### src/rtl/cpu_alu_pkg.sv
// Shared ALU definitions: opcode constants and the sequential divider's state encoding.
package cpu_alu_pkg;

    localparam logic [4:0] ALU_ADD = 5'b00000;
    localparam logic [4:0] ALU_SUB = 5'b00001;
    localparam logic [4:0] ALU_MUL = 5'b01110;
    localparam logic [4:0] ALU_DIV = 5'b01111;

    typedef enum logic [2:0] {
        DIV_IDLE = 3'd0,
        DIV_PREP = 3'd1,
        DIV_ITER = 3'd2,
        DIV_FIX  = 3'd3,
        DIV_DONE = 3'd4
    } div_state_e;

endpackage

### src/rtl/seq_div_unit_if.sv
// Request/result bundle of the sequential divider; master issues divides, slave is the unit.
interface seq_div_unit_if #(
    parameter int WIDTH = 32
);
    logic                 start;
    logic                 is_signed;
    logic [WIDTH-1:0]     dividend;
    logic [WIDTH-1:0]     divisor;
    logic                 busy;
    logic                 done;
    logic                 div_by_zero;
    logic [WIDTH-1:0]     quotient;
    logic [WIDTH-1:0]     remainder;
    logic [2*WIDTH-1:0]   c_data_out;

    modport master (
        output start, is_signed, dividend, divisor,
        input  busy, done, div_by_zero, quotient, remainder, c_data_out
    );

    modport slave (
        input  start, is_signed, dividend, divisor,
        output busy, done, div_by_zero, quotient, remainder, c_data_out
    );

endinterface

### src/rtl/div_step.sv
// One restoring-division iteration: shift {R,Q} left, subtract D from R when it fits.
module div_step #(
    parameter int WIDTH = 32
) (
    input  logic [WIDTH:0]   r_in,
    input  logic [WIDTH-1:0] q_in,
    input  logic [WIDTH-1:0] d_in,
    output logic [WIDTH:0]   r_out,
    output logic [WIDTH-1:0] q_out
);

    logic [WIDTH:0] r_shift;
    logic [WIDTH:0] r_diff;
    logic           fits;

    assign r_shift = {r_in[WIDTH-1:0], q_in[WIDTH-1]};
    assign r_diff  = r_shift - {1'b0, d_in};
    // A set top bit means the true shifted value exceeds any WIDTH-bit divisor.
    assign fits    = r_in[WIDTH] | (r_shift >= {1'b0, d_in});
    assign r_out   = fits ? r_diff : r_shift;
    assign q_out   = {q_in[WIDTH-2:0], fits};

endmodule

### src/rtl/seq_div_unit.sv
// Multi-cycle restoring divider, signed/unsigned, with divide-by-zero flag.
// Result layout on c_data_out is {remainder, quotient}.
module seq_div_unit
    import cpu_alu_pkg::*;
#(
    parameter int WIDTH = 32
) (
    input  logic         Clock,
    input  logic         clear,
    seq_div_unit_if.slave bus
);

    localparam int CNT_W = $clog2(WIDTH + 1);

    div_state_e          state_q, state_d;
    logic [CNT_W-1:0]    cnt_q, cnt_d;
    logic [WIDTH-1:0]    dvd_q, dvd_d;
    logic [WIDTH-1:0]    dvs_q, dvs_d;
    logic                sgn_q, sgn_d;
    logic [WIDTH:0]      rem_q, rem_d;
    logic [WIDTH-1:0]    quo_q, quo_d;
    logic [WIDTH-1:0]    mag_q, mag_d;
    logic                busy_q, busy_d;
    logic                done_q, done_d;
    logic                dbz_q, dbz_d;
    logic [WIDTH-1:0]    q_out_q, q_out_d;
    logic [WIDTH-1:0]    r_out_q, r_out_d;

    logic [WIDTH:0]      step_r;
    logic [WIDTH-1:0]    step_q;
    logic                dvd_neg;
    logic                dvs_neg;
    logic [WIDTH-1:0]    dvd_mag;
    logic [WIDTH-1:0]    dvs_mag;
    logic                divisor_zero;
    logic                last_step;
    logic [WIDTH-1:0]    q_fix;
    logic [WIDTH-1:0]    r_fix;

    div_step #(
        .WIDTH (WIDTH)
    ) u_step (
        .r_in  (rem_q),
        .q_in  (quo_q),
        .d_in  (mag_q),
        .r_out (step_r),
        .q_out (step_q)
    );

    // Magnitudes are unsigned WIDTH bits, so |MIN| keeps its bit pattern.
    assign dvd_neg      = sgn_q & dvd_q[WIDTH-1];
    assign dvs_neg      = sgn_q & dvs_q[WIDTH-1];
    assign dvd_mag      = dvd_neg ? (~dvd_q + 1'b1) : dvd_q;
    assign dvs_mag      = dvs_neg ? (~dvs_q + 1'b1) : dvs_q;
    assign divisor_zero = (dvs_q == '0);
    assign last_step    = (cnt_q == CNT_W'(WIDTH - 1));

    // Truncation toward zero: remainder follows the dividend's sign.
    assign q_fix = (dvd_neg ^ dvs_neg) ? (~quo_q + 1'b1) : quo_q;
    assign r_fix = dvd_neg ? (~rem_q[WIDTH-1:0] + 1'b1) : rem_q[WIDTH-1:0];

    always_ff @(posedge Clock or negedge clear) begin
        if (!clear) begin
            state_q <= DIV_IDLE;
        end else begin
            state_q <= state_d;
        end
    end

    always_comb begin
        state_d = state_q;
        unique case (state_q)
            DIV_IDLE: if (bus.start) state_d = DIV_PREP;
            DIV_PREP: state_d = divisor_zero ? DIV_DONE : DIV_ITER;
            DIV_ITER: if (last_step) state_d = DIV_FIX;
            DIV_FIX:  state_d = DIV_DONE;
            DIV_DONE: state_d = DIV_IDLE;
            default:  state_d = DIV_IDLE;
        endcase
    end

    always_comb begin
        cnt_d   = cnt_q;
        dvd_d   = dvd_q;
        dvs_d   = dvs_q;
        sgn_d   = sgn_q;
        rem_d   = rem_q;
        quo_d   = quo_q;
        mag_d   = mag_q;
        busy_d  = busy_q;
        done_d  = 1'b0;
        dbz_d   = dbz_q;
        q_out_d = q_out_q;
        r_out_d = r_out_q;
        unique case (state_q)
            DIV_IDLE: begin
                if (bus.start) begin
                    dvd_d  = bus.dividend;
                    dvs_d  = bus.divisor;
                    sgn_d  = bus.is_signed;
                    dbz_d  = 1'b0;
                    busy_d = 1'b1;
                end
            end
            DIV_PREP: begin
                if (divisor_zero) begin
                    q_out_d = '1;
                    r_out_d = dvd_q;
                    dbz_d   = 1'b1;
                    done_d  = 1'b1;
                    busy_d  = 1'b0;
                end else begin
                    rem_d = '0;
                    quo_d = dvd_mag;
                    mag_d = dvs_mag;
                    cnt_d = '0;
                end
            end
            DIV_ITER: begin
                rem_d = step_r;
                quo_d = step_q;
                cnt_d = cnt_q + CNT_W'(1);
            end
            DIV_FIX: begin
                q_out_d = q_fix;
                r_out_d = r_fix;
                done_d  = 1'b1;
                busy_d  = 1'b0;
            end
            default: ;
        endcase
    end

    always_ff @(posedge Clock or negedge clear) begin
        if (!clear) begin
            cnt_q   <= '0;
            dvd_q   <= '0;
            dvs_q   <= '0;
            sgn_q   <= 1'b0;
            rem_q   <= '0;
            quo_q   <= '0;
            mag_q   <= '0;
            busy_q  <= 1'b0;
            done_q  <= 1'b0;
            dbz_q   <= 1'b0;
            q_out_q <= '0;
            r_out_q <= '0;
        end else begin
            cnt_q   <= cnt_d;
            dvd_q   <= dvd_d;
            dvs_q   <= dvs_d;
            sgn_q   <= sgn_d;
            rem_q   <= rem_d;
            quo_q   <= quo_d;
            mag_q   <= mag_d;
            busy_q  <= busy_d;
            done_q  <= done_d;
            dbz_q   <= dbz_d;
            q_out_q <= q_out_d;
            r_out_q <= r_out_d;
        end
    end

    assign bus.busy        = busy_q;
    assign bus.done        = done_q;
    assign bus.div_by_zero = dbz_q;
    assign bus.quotient    = q_out_q;
    assign bus.remainder   = r_out_q;
    assign bus.c_data_out  = {r_out_q, q_out_q};

endmodule

### src/flat_wrapper.sv
// flat-port wrapper written by rule: the top's interface ports become plain ports
module seq_div_unit_flat import cpu_alu_pkg::*;
#(
    parameter int WIDTH = 32
)
  (Clock, clear, bus_start, bus_is_signed, bus_dividend, bus_divisor, bus_busy, bus_done, bus_div_by_zero, bus_quotient, bus_remainder, bus_c_data_out);
  seq_div_unit_if #(.WIDTH(WIDTH)) bus_i ();
  input  logic Clock;
  input  logic clear;
  input wire logic [$bits(bus_i.start)-1:0] bus_start;
  input wire logic [$bits(bus_i.is_signed)-1:0] bus_is_signed;
  input wire logic [$bits(bus_i.dividend)-1:0] bus_dividend;
  input wire logic [$bits(bus_i.divisor)-1:0] bus_divisor;
  output wire logic [$bits(bus_i.busy)-1:0] bus_busy;
  output wire logic [$bits(bus_i.done)-1:0] bus_done;
  output wire logic [$bits(bus_i.div_by_zero)-1:0] bus_div_by_zero;
  output wire logic [$bits(bus_i.quotient)-1:0] bus_quotient;
  output wire logic [$bits(bus_i.remainder)-1:0] bus_remainder;
  output wire logic [$bits(bus_i.c_data_out)-1:0] bus_c_data_out;
  assign bus_i.start = bus_start;
  assign bus_i.is_signed = bus_is_signed;
  assign bus_i.dividend = bus_dividend;
  assign bus_i.divisor = bus_divisor;
  assign bus_busy = bus_i.busy;
  assign bus_done = bus_i.done;
  assign bus_div_by_zero = bus_i.div_by_zero;
  assign bus_quotient = bus_i.quotient;
  assign bus_remainder = bus_i.remainder;
  assign bus_c_data_out = bus_i.c_data_out;
  seq_div_unit #(.WIDTH(WIDTH)) u_core (.Clock(Clock), .clear(clear), .bus(bus_i));
endmodule
### config.mk
export PLATFORM = asap7
export DESIGN_NAME = seq_div_unit_flat
export DESIGN_NICKNAME = d
export VERILOG_FILES = /design/src/rtl/cpu_alu_pkg.sv /design/src/rtl/seq_div_unit_if.sv /design/src/rtl/div_step.sv /design/src/rtl/seq_div_unit.sv /design/src/flat_wrapper.sv
export SDC_FILE = /design/constraint.sdc
export NUM_CORES = 1
export LEC_CHECK = 0
export ABC_AREA = 1
export BUFFER_PORTS_ARGS = -buffer_cell BUFx3_ASAP7_75t_R
export CAP_MARGIN = 30
export CELL_PAD_IN_SITES_DETAIL_PLACEMENT = 0
export CELL_PAD_IN_SITES_GLOBAL_PLACEMENT = 1
export CORE_MARGIN = 1.5
export CORE_UTILIZATION = 44
export CORNER = BC
export CTS_CLUSTER_DIAMETER = 50
export DETAILED_ROUTE_END_ITERATION = 8
export PLACE_DENSITY_LB_ADDON = 0.1
export SKIP_LAST_GASP = 1
export SLEW_MARGIN = 20
export SYNTH_ARGS = -nofsm -noshare
export SYNTH_HDL_FRONTEND = slang
export SYNTH_SLANG_ARGS = --single-unit
### constraint.sdc
# times in ps, capacitances in fF
create_clock -name Clock -period 275 [get_ports Clock]
set_input_delay 13.75 -clock Clock [delete_from_list [all_inputs] [get_ports Clock]]
set_output_delay 13.75 -clock Clock [all_outputs]
set_load 0.5 [all_outputs]
==> impl_metrics.csv <==
group,metric,value,unit
run,maxCapViolations,0,
finish,fillers,3375,
clocking,cts_tree,"done",
drt,drt_iter0_drc,425,
placement,portBuffers,198,
global_route,grt_use_total,0.107,
finish,stdcell_area,337,um2
hold_path,hp-class,"input port to flop",
finish,layout-drive-gt1-share,0.351,
placement,dpl.cell_count,2768,
sta,setup_ws,-8.87,ps
die,die_w,27.9,um
sta,final_max_slew_viol_count,0,
global_route,grt_pass1_wl,10800,um
setup_path,worstSetupPathType,"flop to flop",
finish,antennaDiodeCount,0,
die,die-area,780,um2
finish,post-route-util,0.551,
sta,fmax,3.52,GHz
setup_path,crit_arrival,332,ps
yosys,ys.flop_type,"DFFASRHQNx1",
setup_path,worst-path-max-fanout,12,
drt,dr.pass1.iters,4,
sta,finalSetupViolCount,29,
sta,finalCritPeriodShare,1.03,
setup_path,r2r_slack,-9,ps
setup_path,critPathCapture,"u_core.rem_q[7]",
sta,slew_headroom,0.207,
setup_path,cpMostUsedCell,"OAI21x1",
yosys,synth_area_leaders,"DFFASRHQNx1 33%, OAI21x1 7.4%, NAND2x1 7.1%",
drt,via_per_inst,7.03,
die,die_h,27.9,um
finish,area_growth,23.2,%
finish,nets,2940,
setup_path,r2r-start,"u_core.quo_q[31]",
clocking,htreeDepth,1,
sta,finClkSkew,8.63,ps
status,status,"finished with violations",
setup_path,r2r_end,"u_core.rem_q[7]",
setup_path,cp-startpoint,"u_core.quo_q[31]",
yosys,synth_top_area_frac,0.330,
clocking,cts.clk_slew.worst_paths,17,ps
global_route,grt_overflow,0,
sta,rsz0062_at_grt,"yes",
clocking,cts_root_buffer,"BUFx8",
yosys,syn_area,274,um2
die,ios,199,
yosys,yosysWarnings,1,
yosys,synth_cells,2162,
die,core_area,612,um2
clocking,cts_sinks,238,
finish,final_cell_mix,"366 x BUFx3, 267 x INVx1, 238 x DFFASRHQNx1, 238 x TIEHIx1, 232 x BUFx2",
global_route,grt_max_degree,75,
status,violations,"negative setup slack",
placement,placed_area,309,um2
clocking,cts_made_buffers,16,
finish,multi_input_area,156,um2
drt,ant_nets,0,
clocking,clock_latency,69,ps
yosys,yosys.area.top_type,"DFFASRHQNx1",
drt,routed_wl,7230,um
setup_path,cpPeakStageDelay,47,ps
sta,tightestPinTransition,254,ps
drt,vias,21500,
setup_path,path_cells,"INVx2 -> NOR2x2 -> FAx1 -> NAND2x1 -> OAI21x1 -> NAND2x1 -> AOI21x1 -> OAI21x1 -> NAND3x2 -> NOR2x2 -> BUFx6f -> NOR2x1 -> OAI21x1 -> OAI21x1",
finish,fin_cells,3062,
setup_path,cp-end-kind,"flop",
drt,wl_per_cell,2.36,um
placement,gp_congestion,0.590,
sta,finalHoldViolCount,0,
yosys,avgSynthCellArea,0.127,um2
finish,seq_area,90.2,um2
setup_path,reg2reg_depth,14,
setup_path,startpoint_type,"flop",
power,power.leakage,0.195,uW
power,peakVddDrop,13.7,mV
finish,final_common_cell,"BUFx3",
sta,period_needed,284,ps
global_route,grt_pass1_vias,19200,
power,p_per_area,40000,nW/um2
yosys,synth_seq_cells,238,
die,rows,91,
setup_path,slowest_stage,"DFFASRHQNx1",
hold_path,whs_path_depth,6,
die,initial_core_util,0.447,
yosys,synth_cell_type_count,45,
yosys,synthArstFlopShare,1.00,
setup_path,critPathRequiredTime,323,ps
drt,drc,0,
clocking,clockBufferDepth,3,
placement,dp_hpwl,5610,um
yosys,yosysSeqAreaShare,0.330,
[critical path: cells and delay by family (launching register included)]
kind | cells | cell delay [ps]
AOI/OAI and AO/OA | 5 | 62
adders and majority gates | 1 | 27
buffers and inverters | 2 | 37
DFF | 1 | 47
and+or+nand+nor | 6 | 85
[sequential cells by signal (all words and copies together), names as in the netlist]
| register | flops |
|---|---|
| u_core.rem_q | 33 |
| u_core.bus.quotient | 32 |
| u_core.bus.remainder | 32 |
| u_core.dvd_q | 32 |
| u_core.dvs_q | 32 |
| u_core.mag_q | 32 |
| u_core.quo_q | 32 |
| u_core.cnt_q | 6 |
| u_core.state_q | 3 |
| u_core.bus.busy | 1 |
| u_core.bus.div_by_zero | 1 |
| u_core.bus.done | 1 |
| u_core.sgn_q | 1 |
[Yosys cell counts, types with 55 or more instances]
library cell and n:
AND2x2 97, AND3x1 132, AO21x1 180, AOI21x1 137, BUFx2 141, DFFASRHQNx1 238, INVx1 271, NAND2x1 221
NAND3x1 55, NOR2x1 163, OA21x2 73, OAI21x1 174, XOR2x2 61
[what timing repair did]
item                                    CTS  global route
setup buffers                             2            31
gates cloned                              0             3
endpoints found under the hold margin   145             0
hold buffers                            231             0
endpoints found under the setup margin   53           133
pin swaps                                 2            25
[report_power, final]
group          internal, uW  switching [uW]
Sequential             2150             587
Clock                   559             528
Combinational          4480            5190
[cells by family after synthesis]
family | share of synthesized area
compound gates | 0.239
xor+xnor | 0.0578
fa+ha+maj | 0.00362
buf+inv | 0.103
flops | 0.330
other cells | 0.000160
simple gates | 0.267
[per-layer routing]
metal | wire, um | track usage | part of all wire
M3 | 3380 | 0.208 | 0.47
M4 | 650 | 0.0209 | 0.090
M7 | 0 | 0 | 0
M6 | 0 | 0 | 0
M2 | 3070 | 0.281 | 0.42
M5 | 133 | 0.0146 | 0.018
[how the worst min path moves through the flow]
stage	slack [ps]	from	to
6_report	2	bus_dividend[31]	u_core.dvd_q[31]
5_1_grt	0.2	bus_dividend[6]	u_core.dvd_q[6]
4_1_cts	0.1	bus_dividend[26]	u_core.dvd_q[26]
3_5_place_dp	28	bus_divisor[11]	u_core.dvs_q[11]
3_3_place_gp	28	bus_divisor[22]	u_core.dvs_q[22]
2_1_floorplan	-3	clear	u_core.bus.busy
[through the flow]
stage               setup WS, ps  total power (uW)  hold slack (ps)  TNS [ps]
finish                     -8.87             13500             2.42      -157
global route               -16.5             14000            0.230      -502
CTS                        -2.02             13300            0.127     -11.1
detailed placement         -1.08             11900             27.8     -1.16
global placement            2.19             11900             27.7         0
floorplan                  -14.0             10200            -3.15      -386
[cell type report]
cell class / instances / area share
Tie cell: 238 / 0.0309
Sequential cell: 238 / 0.268
Multi-Input combinational cell: 1457 / 0.464
Clock buffer: 20 / 0.0158
Inverter: 281 / 0.0373
Timing Repair Buffer: 639 / 0.165
Tap cell: 182 / 0.0157
Clock inverter: 7 / 0.00394
Note: power is estimated with default switching activity, not from simulation.
